**src/rtl/bcd_event_counter.sv**
```systemverilog
// bcd_event_counter
// Counts the selected edge of an asynchronous detector pin in DIGITS BCD
// digits. It has two modes:
//   - totalise: counts up or down, and either wraps or saturates at the ends.
//   - gated: counts events per GATE_CYCLES window and latches each result.
// det_counter is the live count. det_latched holds either a snapshot or the
// count of the last completed window.
module bcd_event_counter #(
  parameter int DIGITS      = 4,
  parameter int EDGE        = 0,
  parameter int SAT         = 0,
  parameter int SYNC_STAGES = 2,
  parameter int GATE_CYCLES = 1000000
) (
  input  logic                  CP,
  input  logic                  CR,
  input  logic                  detector,
  input  logic                  en,
  input  logic                  clr,
  input  logic                  mode,
  input  logic                  dir,
  input  logic                  snap,
  output logic [4*DIGITS-1:0]   det_counter,
  output logic [4*DIGITS-1:0]   det_latched,
  output logic                  valid,
  output logic                  ovf
);

  localparam int W  = 4 * DIGITS;
  localparam int TW = (GATE_CYCLES > 1) ? $clog2(GATE_CYCLES) : 1;

  // The sync chain and the history flop rest at the level the pin idles at
  // between counted edges. Releasing reset therefore never looks like an edge.
  localparam logic          IDLE      = (EDGE == 0) ? 1'b1 : 1'b0;
  localparam logic          SAT_EN    = (SAT != 0);
  localparam logic [TW-1:0] LAST_TICK = TW'(GATE_CYCLES - 1);

  // One BCD step across all digits in a single cycle.
  // Bit W is the carry/borrow out of the top digit. It is set only when the
  // value wraps: all-nines -> zero going up, or zero -> all-nines going down.
  function automatic logic [W:0] bcd_step(input logic [W-1:0] v, input logic up);
    logic [W-1:0] r;
    logic         c;
    logic [3:0]   d;
    r = v;
    c = 1'b1;
    for (int i = 0; i < DIGITS; i++) begin
      d = v[4*i +: 4];
      if (c) begin
        if (up) begin
          if (d == 4'd9) begin
            r[4*i +: 4] = 4'd0;
            c           = 1'b1;
          end else begin
            r[4*i +: 4] = d + 4'd1;
            c           = 1'b0;
          end
        end else begin
          if (d == 4'd0) begin
            r[4*i +: 4] = 4'd9;
            c           = 1'b1;
          end else begin
            r[4*i +: 4] = d - 4'd1;
            c           = 1'b0;
          end
        end
      end
    end
    return {c, r};
  endfunction

  logic [SYNC_STAGES-1:0] r_sync;
  logic                   r_hist;
  logic                   r_mode_prev;
  logic [W-1:0]           r_count;
  logic [W-1:0]           r_latched;
  logic [TW-1:0]          r_timer;
  logic                   r_valid;
  logic                   r_ovf;

  logic                   w_sync_out;
  logic                   w_ev;
  logic                   w_up;
  logic [W:0]             w_step;
  logic [W-1:0]           w_next_count;
  logic                   w_next_ovf;
  logic                   w_clear;

  assign w_sync_out = r_sync[SYNC_STAGES-1];
  assign w_ev       = (EDGE != 0) ? (w_sync_out & ~r_hist) : (~w_sync_out & r_hist);

  // Gated mode always counts up. dir only matters in totalise mode.
  assign w_up    = mode ? 1'b1 : dir;
  assign w_step  = bcd_step(r_count, w_up);

  // A mode switch restarts counting exactly as an explicit clear does.
  assign w_clear = clr | (mode != r_mode_prev);

  // Synchronise the detector pin and keep one cycle of history for the edge compare.
  always_ff @(posedge CP or posedge CR) begin
    if (CR) begin
      r_sync <= {SYNC_STAGES{IDLE}};
      r_hist <= IDLE;
    end else begin
      // NOTE: sequential state uses non-blocking assignments, so every flop in
      // the chain samples its pre-edge input and the chain shifts by exactly one stage.
      r_sync <= {r_sync[SYNC_STAGES-2:0], detector};
      r_hist <= w_sync_out;
    end
  end

  // Count value and overflow flag after this cycle's event, before clear and window-end handling.
  always_comb begin
    // NOTE: every output of this block gets a default first, so no path leaves it
    // unassigned and no latch is inferred.
    w_next_count = r_count;
    w_next_ovf   = r_ovf;
    if (en && w_ev) begin
      if (w_step[W]) begin
        // At a range end: saturate holds the current value (all-nines going up,
        // zero going down); wrap takes the stepped value.
        w_next_ovf = 1'b1;
        if (!(mode || SAT_EN)) begin
          w_next_count = w_step[W-1:0];
        end
      end else begin
        w_next_count = w_step[W-1:0];
      end
    end
  end

  // Count, gate timer, latch and valid pulse.
  // Priority order: clear/mode change first, then window end or snap, then the event.
  always_ff @(posedge CP or posedge CR) begin
    if (CR) begin
      r_mode_prev <= 1'b0;
      r_count     <= '0;
      r_latched   <= '0;
      r_timer     <= '0;
      r_valid     <= 1'b0;
      r_ovf       <= 1'b0;
    end else begin
      r_mode_prev <= mode;
      r_valid     <= 1'b0;
      if (w_clear) begin
        r_count <= '0;
        r_timer <= '0;
        r_ovf   <= 1'b0;
      end else if (!mode) begin
        r_count <= w_next_count;
        r_ovf   <= w_next_ovf;
        if (snap) begin
          r_latched <= w_next_count;
          r_valid   <= 1'b1;
        end
      end else if (en) begin
        r_ovf <= w_next_ovf;
        if (r_timer == LAST_TICK) begin
          // The window closes with this cycle's event included; the next window starts from zero.
          r_latched <= w_next_count;
          r_count   <= '0;
          r_timer   <= '0;
          r_valid   <= 1'b1;
        end else begin
          r_count <= w_next_count;
          r_timer <= r_timer + 1'b1;
        end
      end
    end
  end

  assign det_counter = r_count;
  assign det_latched = r_latched;
  assign valid       = r_valid;
  assign ovf         = r_ovf;

endmodule

```
**config.mk**
```make
export PLATFORM = asap7
export DESIGN_NAME = bcd_event_counter
export DESIGN_NICKNAME = d
export VERILOG_FILES = /design/src/rtl/bcd_event_counter.sv
export SDC_FILE = /design/constraint.sdc
export NUM_CORES = 1
export LEC_CHECK = 0
export ABC_CLOCK_PERIOD_IN_PS = 400
export BUFFER_PORTS_ARGS = -buffer_cell BUFx4_ASAP7_75t_R
export CAP_MARGIN = 20
export CORE_ASPECT_RATIO = 0.75
export CORE_MARGIN = 0.75
export CORE_UTILIZATION = 65
export CORNER = BC
export CTS_CLUSTER_DIAMETER = 40
export DETAILED_ROUTE_END_ITERATION = 7
export PLACE_DENSITY = 0.95
export REMOVE_ABC_BUFFERS = 1
export SYNTH_ARGS = -nofsm -noshare
export SYNTH_HDL_FRONTEND = slang
export SYNTH_SLANG_ARGS = --single-unit
```
**constraint.sdc**
```tcl
# times in ps, capacitances in fF
create_clock -name CP -period 400 [get_ports CP]
set_input_delay 80 -clock CP [delete_from_list [all_inputs] [get_ports CP]]
set_output_delay 80 -clock CP [all_outputs]
set_load 10 [all_outputs]
```
# Word-level counts from Yosys, hierarchy flattened
# Cells that the tools add are included.
# word_totals
elab_cells,96
inputBits,8
output_inout_bits,34
reg_bits,58
# op_classes
n_eq_ne,9
bitwise_logic,4
addsub,9
n_reduce_logical,10
mux,56
# ops
op,count
$mux W16,11
$mux W20,4
$mux W4,15
$mux W1,26
$add A20 B1 Y20 const B,1
$eq A20 B20 Y1 const B,1
$add A4 B1 Y4 const B,4
$eq A4 B4 Y1 const B,4
$logic_not A4 Y1,4
$sub A4 B1 Y4 const B,4
$reduce_bool A2 Y1,3
$reduce_and A4 Y1,1
$ne A3 B2 Y1 const B,1
$ne A2 B1 Y1 const B,1
$ne A2 B2 Y1 const B,1
$not A1 Y1,2
$reduce_and A2 Y1,1
$and A1 B1 Y1,1
$logic_and A1 B1 Y1,1
$ne A1 B1 Y1,1
$or A1 B1 Y1,1

# Longest topological paths before layout
# Gate-level depths: netlist of run 1.
# depth
depth_word,13
ltp_mapped,9
mapped_depth_nobuf,8

# Least setup slack after synthesis of run 1
# Ideal clock, no wire load.
# synth_path
path_type,input port to flip-flop
from,input mode
to,"register r_latched[7], in the netlist det_latched[7]"
path_stages,9
t_arrival_ps,271.2
setup_time_ps,15.4
n_path_buf,2
path_slack_ps,113.4
cell_sequence,BUFx6f > OR2x2 > BUFx6f > OR3x2 > AO21x2 > OR4x1 > OA211x2 > AO21x2 > AOI22x1
# synth_via
elab_chain_cells,10
elab_cells_between_ends,24
# synth_lines
element,line,rtl
start: declaration,20,"input logic mode,"
$mux W1,93,assign w_up = mode ? 1'b1 : dir;
$mux W1,50,if (up) begin
$mux W1 (3 in a row),49,if (c) begin
$mux W16,119,if (w_step[W]) begin
$mux W16,118,if (en && w_ev) begin
$mux W16,158,if (r_timer == LAST_TICK) begin
$mux W16,156,end else if (en) begin
$mux W16,149,end else if (!mode) begin
end signal: assignment,153,r_latched <= w_next_count;
end signal: assignment,160,r_latched <= w_next_count;
end: declaration,76,logic [W-1:0] r_latched;
# Parallel ways exist; a longest one is shown, timed or not. The select of a mux whose other input is x is not followed.
# A chain may end at the register's enable or synchronous reset.

# Worst setup path after layout of run 1
# layout_path
from,"register r_count[0], in the netlist det_counter[0]"
to,"register r_latched[7], in the netlist det_latched[7]"
# layout_via
elab_chain_cells,11
elab_cells_between_ends,16
# layout_lines
element,line,rtl
start: declaration,75,logic [W-1:0] r_count;
start signal: assignment,150,r_count <= w_next_count;
start signal: assignment,165,r_count <= w_next_count;
$eq A4 B4 Y1 or $logic_not A4 Y1 (tied branches),"51, 59",
"$mux W1, on equally long branches","51, 59",
$mux W1 *,50,
$mux W1 (3 in a row),49,
$mux W16 *,119,
$mux W16 *,118,
$mux W16,158,
$mux W16,156,
$mux W16 *,149,
# Every way passes the cells marked *; elsewhere a longest branch is shown, timed or not. The select of a mux whose other input is x is not followed.

==> results of run 1 <==
==> sequential cells by signal, indices dropped and copies added (netlist names) <==
register and cells:
det_counter 16, det_latched 16, ovf 1, r_hist 1, r_mode_prev 1, r_sync 2
r_timer 20, valid 1
==> through the flow <==
stage	worst slack (ps)	total power, mW	utilization [%]	hold slack, ps	area, sq um
4_1_cts	120	0.518	77.2	32.7	64.6
2_1_floorplan	101	0.283	-	30.8	56.5
5_1_grt	108	0.530	77.2	33.6	64.6
3_5_place_dp	75.9	0.320	74.9	32.4	62.7
6_report	116	0.516	77.2	32.8	64.6
3_3_place_gp	82.0	0.318	74.9	31.2	62.7
==> critical path: cells and delay by family, from the launching register on <==
family	cells	cell delay, ps
AOI/OAI and AO/OA	4	90
buffers and inverters	1	29
DFF	1	76
and+or+nand+nor	2	72
==> cell families after synthesis <==
logic type / Yosys count / share of synthesized area (%)
flip-flops: 58 / 39.3
XOR/XNOR: 14 / 4.04
AO/OA/AOI/OAI: 130 / 26.1
AND/OR/NAND/NOR: 138 / 22.8
buffers and inverters: 76 / 7.68
other: 1 / 0.0781
==> path summary, 6_finish.rpt <==
kind / start / endpoint / slack, ps / cells after the start
worst min-delay path: r_sync[0]$_DFF_PP1_ / r_sync[1]$_DFF_PP1_ / 33 / 1
worst max-delay path: det_counter[0]$_DFFE_PP0P_ / det_latched[7]$_DFFE_PP0P_ / 116 / 7
worst min register to register: r_sync[0]$_DFF_PP1_ / r_sync[1]$_DFF_PP1_ / 33 / 1
max in group asynchronous: CR / r_hist$_DFF_PP1_ / 295 / 3
worst max register to register: det_counter[0]$_DFFE_PP0P_ / det_latched[7]$_DFFE_PP0P_ / 116 / 7
min in group asynchronous: CR / r_timer[16]$_DFFE_PP0P_ / 64 / 3
==> routing by layer <==
| metal | routed length (um) | vias up | global-route usage (%) |
|---|---|---|---|
| M3 | 536 | 435 | 23.3 |
| M2 | 389 | 2446 | 31.1 |
| M5 | 28 | 0 | 2.99 |
| M6 | 0 | 0 | 0 |
| M1 | - | 1608 | - |
| M7 | 0 | - | 0 |
| M4 | 182 | 42 | 3.22 |
==> area by class of cell <==
type / count / area (sq um)
flip-flops and latches: 58 / 22.0
well taps: 58 / 1.69
inverters: 51 / 2.26
tie cells: 58 / 2.54
clock buffers: 12 / 1.62
multi-input cells: 282 / 29.7
clock inverters: 4 / 0.350
fillers: 411 / 19.1
repair buffers: 45 / 4.53
==> report_power, final <==
part	switching [mW]	internal, mW	total (mW)
clock network	0.0902	0.110	0.200
registers	0.00892	0.159	0.168
logic	0.0956	0.0528	0.148
==> placed cells by master, fill, tap and decap left out, drive strengths merged, types with 5 or more instances in the layout <==
cell type	Yosys	layout
OAI22	11	11
AND3	14	14
OR3	29	29
OR5	7	7
OA21	24	24
NAND2	21	21
BUF	25	57
AOI21	16	16
AO21	37	37
OR4	12	12
INV	51	55
AND4	10	10
AND5	5	5
AO32	10	10
XNOR2	11	11
DFFASRHQN	58	58
AND2	21	21
OA211	11	11
TIEHI	1	58
NOR2	10	10
OAI21	10	10
OR2	9	9
==> out/results.ini, run 1 <==
[status]
status=complete, no violations

[sta]
period_minus_slack_ps=284
slew_headroom_pct=64.7
setup_viol=0
finalCritPeriodShare_pct=71.0
fmaxAchievable_mhz=3520
rsz0062_at_grt=false
hold_viol_final=0
clock_skew_ps=2.91
slew_violations=0
worst_slew_pin_slew_ps=113
tns_ps=0

[logic_synthesis]
async_flop_share_pct=100
synth_cell_type_count=35
syn_inst=417
yosysWarnings=1
synth_area_leaders=DFFASRHQNx1 (39%), AO21x1 (5.0%), OA21x2 (4.4%), OR3x1 (4.1%), INVx1 (3.8%)
synth_top_area_share_pct=39.3
synth-seq-cells=58
yosysMostFrequentCell=DFFASRHQNx1
synth_common_cells=DFFASRHQNx1 (58), INVx1 (49), AO21x1 (32), OR3x1 (26), OA21x2 (24)
synth.cell_area_sq_um=56.0
syn_avg_cell_area_sq_um=0.134
synth_seq_area_share_pct=39.3
yosysTopAreaCell=DFFASRHQNx1
synth-main-ff-cell=DFFASRHQNx1

[floorplanning]
start_util_pct=66.9
die_y_um=9.54
die_area_sq_um=117
rows=29
ios=42
die_x_um=12.2
core_area_sq_um=83.7

[cts]
clkTransAtPathRegs_ps=16
clockBufferDepth=2
cts_setup_buffers=0
cts-resized-gates=0
ctsHoldBuffers=0
cts_tree=done
clk_latency_ps=46
cts-root-buf=BUFx4
cts_inserted_buffers=9
h-tree-depth=3
cts_sinks=58

[worst_setup_path]
cp-start-kind=flop
critPathMostFrequentCell=AO21x2
crit_slowest_cell=DFFASRHQNx1
path_class=reg -> reg
crit_fanout=13
critPathRequiredTime_ps=433
critPathCaptureType=flop
cpPeakStageDelay_ps=76
crit_chain=INVx1 > OR3x2 > AO21x2 > OR4x1 > OA211x2 > AO21x2 > AOI22x1
crit_arrival_ps=317

[detailed_routing]
routed_wl_um=1140
routed-via-count=4531
drt_iter0_drc=169
via_per_inst=7.98
wl_per_cell_um=2.00
dr.pass1.iters=4
antenna_left=0
post-route-drc-count=0

[finish]
area_growth_pct=15.4
nNetsFinal=513
layout-drive-gt1-share_pct=30.0
antenna_cells=0
fin_cells=568

[global_route]
grt_pass1_wl_um=1850
grt.total_usage_pct=12.4
grt_overflow=0
grt_pass1_vias=3851
grt_max_degree=33

[power_and_ir_drop]
power_density_nw_per_um2=7990
leakage_nw=33.8
peakVddDrop_uv=3200

[run]
cap_violations=0

[placed_design]
port_buffers=41
gp_congestion=0.631
dp_cells=552
hpwl_um=807

[min_path]
hp-class=reg -> reg

(Power assumes the default switching activity.)
==> run 2, diff against run 1 <==
--- a/config.mk
+++ b/config.mk
@@ -5,16 +5,16 @@
 export SDC_FILE = /design/constraint.sdc
 export NUM_CORES = 1
 export LEC_CHECK = 0
-export ABC_CLOCK_PERIOD_IN_PS = 400
+export ABC_CLOCK_PERIOD_IN_PS = 250
 export BUFFER_PORTS_ARGS = -buffer_cell BUFx4_ASAP7_75t_R
 export CAP_MARGIN = 20
 export CORE_ASPECT_RATIO = 0.75
 export CORE_MARGIN = 0.75
-export CORE_UTILIZATION = 65
+export CORE_UTILIZATION = 54
 export CORNER = BC
 export CTS_CLUSTER_DIAMETER = 40
 export DETAILED_ROUTE_END_ITERATION = 7
-export PLACE_DENSITY = 0.95
+export PLACE_DENSITY = 0.86
 export REMOVE_ABC_BUFFERS = 1
 export SYNTH_ARGS = -nofsm -noshare
 export SYNTH_HDL_FRONTEND = slang
==> constraint.sdc (replaced) <==
# times in ps, capacitances in fF
create_clock -name CP -period 250 [get_ports CP]
set_input_delay 50 -clock CP [delete_from_list [all_inputs] [get_ports CP]]
set_output_delay 50 -clock CP [all_outputs]
set_load 10 [all_outputs]
==> run 2 against run 1 <==
Global-route usage shrank 0.77 points. Total power grew 65%. Via count increased by 4.7%. Critical path type unchanged. Critical endpoint is now r_timer[18]$_DFFE_PP0P_.
==> out/results.ini, run 2 (synthesized netlist as in run 1, its figures left out) <==
[worst_setup_path]
critPathCaptureType=flop
critPathRequiredTime_ps=283  ; -150 ps
cp-start-kind=flop
path_class=reg -> reg
crit_fanout=4  ; -9
crit_arrival_ps=276  ; -41 ps

[detailed_routing]
wl_m3_um=592  ; +10%
routed-via-count=4744  ; +4.7%
wl_per_cell_um=1.95  ; -2.3%
dr.pass1.iters=4  ; unchanged
wl_m4_um=166  ; -8.8%
drt_iter0_drc=121  ; -28%
wirelength_m2_um=453  ; +16%
antenna_left=0  ; unchanged
via_per_inst=7.46  ; -6.5%
post-route-drc-count=0  ; unchanged
routed_wl_um=1240  ; +9.4%

[finish]
antenna_cells=0  ; unchanged
mostFrequentLayoutCells=BUFx3 (62), DFFASRHQNx1 (58), TIEHIx1 (58), BUFx4 (50), INVx1 (49)
layout-drive-gt1-share_pct=37.6  ; +7.6 points
largest_reg_flops=20  ; unchanged
fin_cells=636  ; +12%
ff_latch_area_sq_um=22.0  ; unchanged
area_growth_pct=26.0
nNetsFinal=575  ; +12%
regMostFlops=r_timer
layout_commonest_cell=BUFx3
multi_input_area_sq_um=29.7  ; unchanged
fill_cells=531  ; +29%
final_area_sq_um=70.6  ; +9.1%

[placed_design]
dp_cells=620  ; +12%
place_area_sq_um=68.5  ; +9.3%
hpwl_um=955  ; +18%
gp_congestion=0.657  ; +4.1%
port_buffers=41  ; unchanged

[cts]
cts-root-buf=BUFx4
cts-resized-gates=0  ; unchanged
cts_inserted_buffers=9  ; unchanged
cts_sinks=58  ; unchanged
h-tree-depth=3  ; unchanged
cts_tree=done
clk_latency_ps=47  ; about the same
cts_setup_buffers=0  ; unchanged
clockBufferDepth=2  ; unchanged
clkTransAtPathRegs_ps=15  ; about the same
ctsHoldBuffers=0  ; unchanged

[sta]
worst_slew_pin_slew_ps=111  ; -1.93 ps
setup_viol=0  ; unchanged
slew_violations=0  ; unchanged
finalCritPeriodShare_pct=97.2  ; +26 points
clock_skew_ps=3.02  ; +0.110 ps
period_minus_slack_ps=243  ; -40.9 ps
fin_hold_ws_ps=6.51  ; -26.3 ps
fmaxAchievable_mhz=4110  ; +17%
slew_headroom_pct=65.3  ; +0.60 points
rsz0062_at_grt=false
hold_viol_final=0  ; unchanged

[global_route]
grt_overflow=0  ; unchanged
grt_max_degree=20  ; -39%
grt.total_usage_pct=11.6  ; -0.77 points
grt_pass1_wl_um=2040  ; +9.8%
grt_pass1_vias=4247  ; +10%

[floorplanning]
die_area_sq_um=137  ; +17%
ios=42  ; unchanged
core_area_sq_um=101  ; +21%
start_util_pct=55.3  ; -12 points
die_x_um=13.3  ; +8.5%
die_y_um=10.3  ; +8.2%
rows=32  ; +10%

[min_path]
hp-class=in -> reg

[power_and_ir_drop]
leakage_nw=41.7  ; +24%
power_frac_seq_pct=31.4  ; -1.1 points
pwr-share-clk_pct=38.8  ; about the same
peakVddDrop_uv=2820  ; -12%
switching_power_uw=309  ; +59%
swShare_pct=36.2  ; -1.5 points
power_density_nw_per_um2=12100  ; +52%
combPwrFrac_pct=29.8  ; +1.1 points
p_int_uw=545  ; +69%

[run]
cap_violations=0  ; unchanged

[status]
status=complete, no violations

==> run 2: cell count changes in the layout (fill, tap and decap cells not counted), sizes merged <==
cell  change
BUF      +64
INV       -2
==> run 2: cell type report <==
class                   instances  area share (%)
inverters                      51            3.20
tie cells                      58            3.60
multi-input cells             282            42.1
well taps                      64            2.65
repair buffers                107            14.4
clock inverters                 2           0.248
flip-flops and latches         58            31.2
clock buffers                  14            2.65
==> run 2: per-layer routing <==
metal	GRT usage (%)	up-vias	part of all wire (%)
M2	27.9	2559	36
M1	-	1733	-
M6	0	0	0
M3	21.8	408	48
M5	2.61	0	2.3
M7	0	-	0
M4	4.65	44	13
==> run 2: critical path, cell delays in order, from the launching register on <==
cell,delay (ps)
DFFASRHQNx1,45
OR4x1,34
OR5x1,41
OR4x1,33
NOR2x1,16
AND3x1,22
XNOR2x2,22
AND2x2,14
==> run 2: metrics by stage <==
step	utilization (%)	power (mW)	TNS, ps	setup WS (ps)
6_report	69.7	0.854	0	6.97
4_1_cts	69.7	0.855	0	5.92
2_1_floorplan	-	0.453	-728	-45.8
3_3_place_gp	67.7	0.525	-6.76	-2.55
3_5_place_dp	67.7	0.528	-26.5	-5.32
5_1_grt	69.7	0.876	0	0.0465
==> run 2: path summary, 6_finish.rpt <==
check,startpoint,to,slack [ps],cells after the start
hold / removal,detector,r_sync[0]$_DFF_PP1_,7,1
setup / recovery,r_timer[3]$_DFFE_PP0P_,r_timer[18]$_DFFE_PP0P_,7,7
max in group asynchronous,CR,det_latched[4]$_DFFE_PP0P_,155,3
setup reg to reg,r_timer[3]$_DFFE_PP0P_,r_timer[18]$_DFFE_PP0P_,7,7
min in group asynchronous,CR,r_timer[3]$_DFFE_PP0P_,29,2
hold reg to reg,r_sync[0]$_DFF_PP1_,r_sync[1]$_DFF_PP1_,31,1
==> run 2: power groups by stage <==
stage                     Clock, mW  Sequential (mW)  Combinational (mW)
after global placement            0            0.273               0.252
after floorplan                   0            0.273               0.179
final                         0.331            0.268               0.255
after detailed placement          0            0.274               0.254
after global routing          0.343            0.269               0.264
after CTS                     0.333            0.268               0.254
==> run 3, diff against run 2 <==
--- a/config.mk
+++ b/config.mk
@@ -10,11 +10,11 @@
 export CAP_MARGIN = 20
 export CORE_ASPECT_RATIO = 0.75
 export CORE_MARGIN = 0.75
-export CORE_UTILIZATION = 54
+export CORE_UTILIZATION = 48
 export CORNER = BC
 export CTS_CLUSTER_DIAMETER = 40
 export DETAILED_ROUTE_END_ITERATION = 7
-export PLACE_DENSITY = 0.86
+export PLACE_DENSITY = 0.79
 export REMOVE_ABC_BUFFERS = 1
 export SYNTH_ARGS = -nofsm -noshare
 export SYNTH_HDL_FRONTEND = slang
==> run 3 against run 2 <==
Wire length fell by 2.4%. Sequential share of layout area rose by 0.16 points. Clock skew is essentially flat. First-iteration DRC count fell by 45%. Cell area shrank 0.52%. Maximum frequency down 0.51%. Critical path type unchanged. Critical endpoint unchanged.
==> out/results.ini, run 3 (synthesized netlist as in run 1, its figures left out) <==
[cts]
cts_setup_buffers=0  ; unchanged
cts-root-buf=BUFx4
cts_sinks=58  ; unchanged
clkTransAtPathRegs_ps=14  ; about the same
cts_tree=done
h-tree-depth=3  ; unchanged
clockBufferDepth=2  ; unchanged
cts_inserted_buffers=9  ; unchanged
cts-resized-gates=0  ; unchanged
ctsHoldBuffers=0  ; unchanged
clk_latency_ps=46  ; -2 ps

[sta]
fmaxAchievable_mhz=4090  ; -0.51%
hold_viol_final=0  ; unchanged
finalCritPeriodShare_pct=97.7  ; +0.50 points
worst_slew_pin_slew_ps=76.7  ; -34.4 ps
period_minus_slack_ps=244  ; +1.24 ps
setup_ws_ps=5.72  ; -1.24 ps
tns_ps=0  ; unchanged
fin_hold_ws_ps=8.74  ; +2.24 ps
slew_violations=0  ; unchanged
slew_headroom_pct=76.0  ; +11 points
rsz0062_at_grt=false
setup_viol=0  ; unchanged
clock_skew_ps=3.00  ; -0.0264 ps

[power_and_ir_drop]
power_frac_seq_pct=31.5  ; about the same
power_density_nw_per_um2=12100  ; about the same
pwr-share-clk_pct=38.7  ; about the same
swShare_pct=34.9  ; -1.3 points
leakage_nw=41.2  ; -1.2%
combPwrFrac_pct=29.7  ; about the same
p_int_uw=553  ; +1.4%
total_power_uw=849  ; -0.61%
peakVddDrop_uv=3340  ; +18%
switching_power_uw=296  ; -4.2%

[global_route]
grt_overflow=0  ; unchanged
grt_pass1_vias=4201  ; -1.1%
grt_max_degree=37  ; +85%
grt.total_usage_pct=10.1  ; -1.5 points
grt_pass1_wl_um=2000  ; -2.0%

[finish]
largest_reg_flops=20  ; unchanged
fin_cells=634  ; -0.31%
antenna_cells=0  ; unchanged
layout-drive-gt1-share_pct=36.9  ; -0.66 points
nNetsFinal=570  ; -0.87%
area_growth_pct=25.3
final_area_sq_um=70.2  ; -0.52%
fin_util_pct=61.6  ; -8.1 points
mostFrequentLayoutCells=DFFASRHQNx1 (58), TIEHIx1 (58), BUFx3 (57), BUFx4 (50), INVx1 (49)
regMostFlops=r_timer

[placed_design]
gp_congestion=0.629  ; -4.2%
dp_cells=619  ; -0.16%
hpwl_um=930  ; -2.7%
port_buffers=41  ; unchanged
preCtsSetupSlack_ps=-11.5  ; -6.19 ps
place_area_sq_um=68.2  ; -0.47%

[min_path]
hp-class=in -> reg

[worst_setup_path]
crit_arrival_ps=276  ; about the same
endpoint=r_timer[18]$_DFFE_PP0P_
cpPeakStageDelay_ps=45  ; about the same
cp-startpoint=r_timer[3]$_DFFE_PP0P_
cp-start-kind=flop
critPathMostFrequentCell=OR4x1
critPathCaptureType=flop
crit_slowest_cell=DFFASRHQNx1
reg2reg_from=r_timer[3]$_DFFE_PP0P_
rrSetupSlack_ps=6  ; about the same
path_buf_inv=0  ; unchanged
critical_path.top_delay_family=simple AND/OR/NAND/NOR gates
critPathRequiredTime_ps=281  ; about the same
rr_worst_depth=7  ; unchanged
r2r_end=r_timer[18]$_DFFE_PP0P_
cp.depth=7  ; unchanged
path_class=reg -> reg
crit_chain=OR4x1 > OR5x1 > OR4x1 > NOR2x1 > AND3x1 > XNOR2x2 > AND2x2
crit_fanout=4  ; unchanged

[detailed_routing]
wl_m4_um=147  ; -11%
post-route-drc-count=0  ; unchanged
wirelength_m2_um=464  ; +2.4%
antenna_left=0  ; unchanged
routed-via-count=4676  ; -1.4%
drt_iter0_drc=67  ; -45%
dr.pass1.iters=4  ; unchanged
wl_per_cell_um=1.91  ; -2.1%
via_per_inst=7.38  ; -1.1%
routed_wl_um=1210  ; -2.4%
wl_m3_um=567  ; -4.2%

[floorplanning]
die_y_um=10.9  ; +5.2%
core_area_sq_um=114  ; +13%
die_x_um=14.0  ; +5.4%
start_util_pct=49.1  ; -6.2 points
ios=42  ; unchanged
rows=34  ; +6.3%
die_area_sq_um=152  ; +11%

[status]
status=complete, no violations

[run]
cap_violations=0  ; unchanged

-- run 3: cell types whose count changed in the layout (fill, tap and decap cells not counted), sizes merged --
cell and delta:
BUF -4, INV -2
-- run 3: cell type report --
cell class / instances / area [sq um]
sequential: 58 / 22.0
inverter: 51 / 2.26
tap: 68 / 1.98
tie: 58 / 2.54
multi-input combinational: 282 / 29.7
timing repair buffer: 102 / 9.75
fill: 605 / 43.8
clock buffer: 15 / 2.00
-- run 3: per-layer routing --
layer	up-vias	part of all wire (%)	track usage, %
M6	0	0	0
M5	0	2.8	3.18
M2	2540	38	25.4
M4	42	12	2.74
M1	1721	-	-
M3	373	47	18.4
M7	-	0	0
-- run 3: power by group through the flow --
stage | registers [mW] | clock network, mW | logic, mW
after floorplan | 0.273 | 0 | 0.179
after global placement | 0.273 | 0 | 0.250
after detailed placement | 0.273 | 0 | 0.252
after CTS | 0.268 | 0.330 | 0.253
after global routing | 0.269 | 0.341 | 0.261
final | 0.268 | 0.329 | 0.252
-- run 3: worst min-delay path by stage --
stage | startpoint | endpoint | slack [ps] | depth (start not counted)
2_1_floorplan | r_sync[0]$_DFF_PP1_ | r_sync[1]$_DFF_PP1_ | 31 | 1
3_3_place_gp | r_sync[0]$_DFF_PP1_ | r_sync[1]$_DFF_PP1_ | 31 | 1
3_5_place_dp | r_sync[0]$_DFF_PP1_ | r_sync[1]$_DFF_PP1_ | 32 | 1
4_1_cts | detector | r_sync[0]$_DFF_PP1_ | 7 | 1
5_1_grt | detector | r_sync[0]$_DFF_PP1_ | 6 | 1
6_report | detector | r_sync[0]$_DFF_PP1_ | 9 | 1
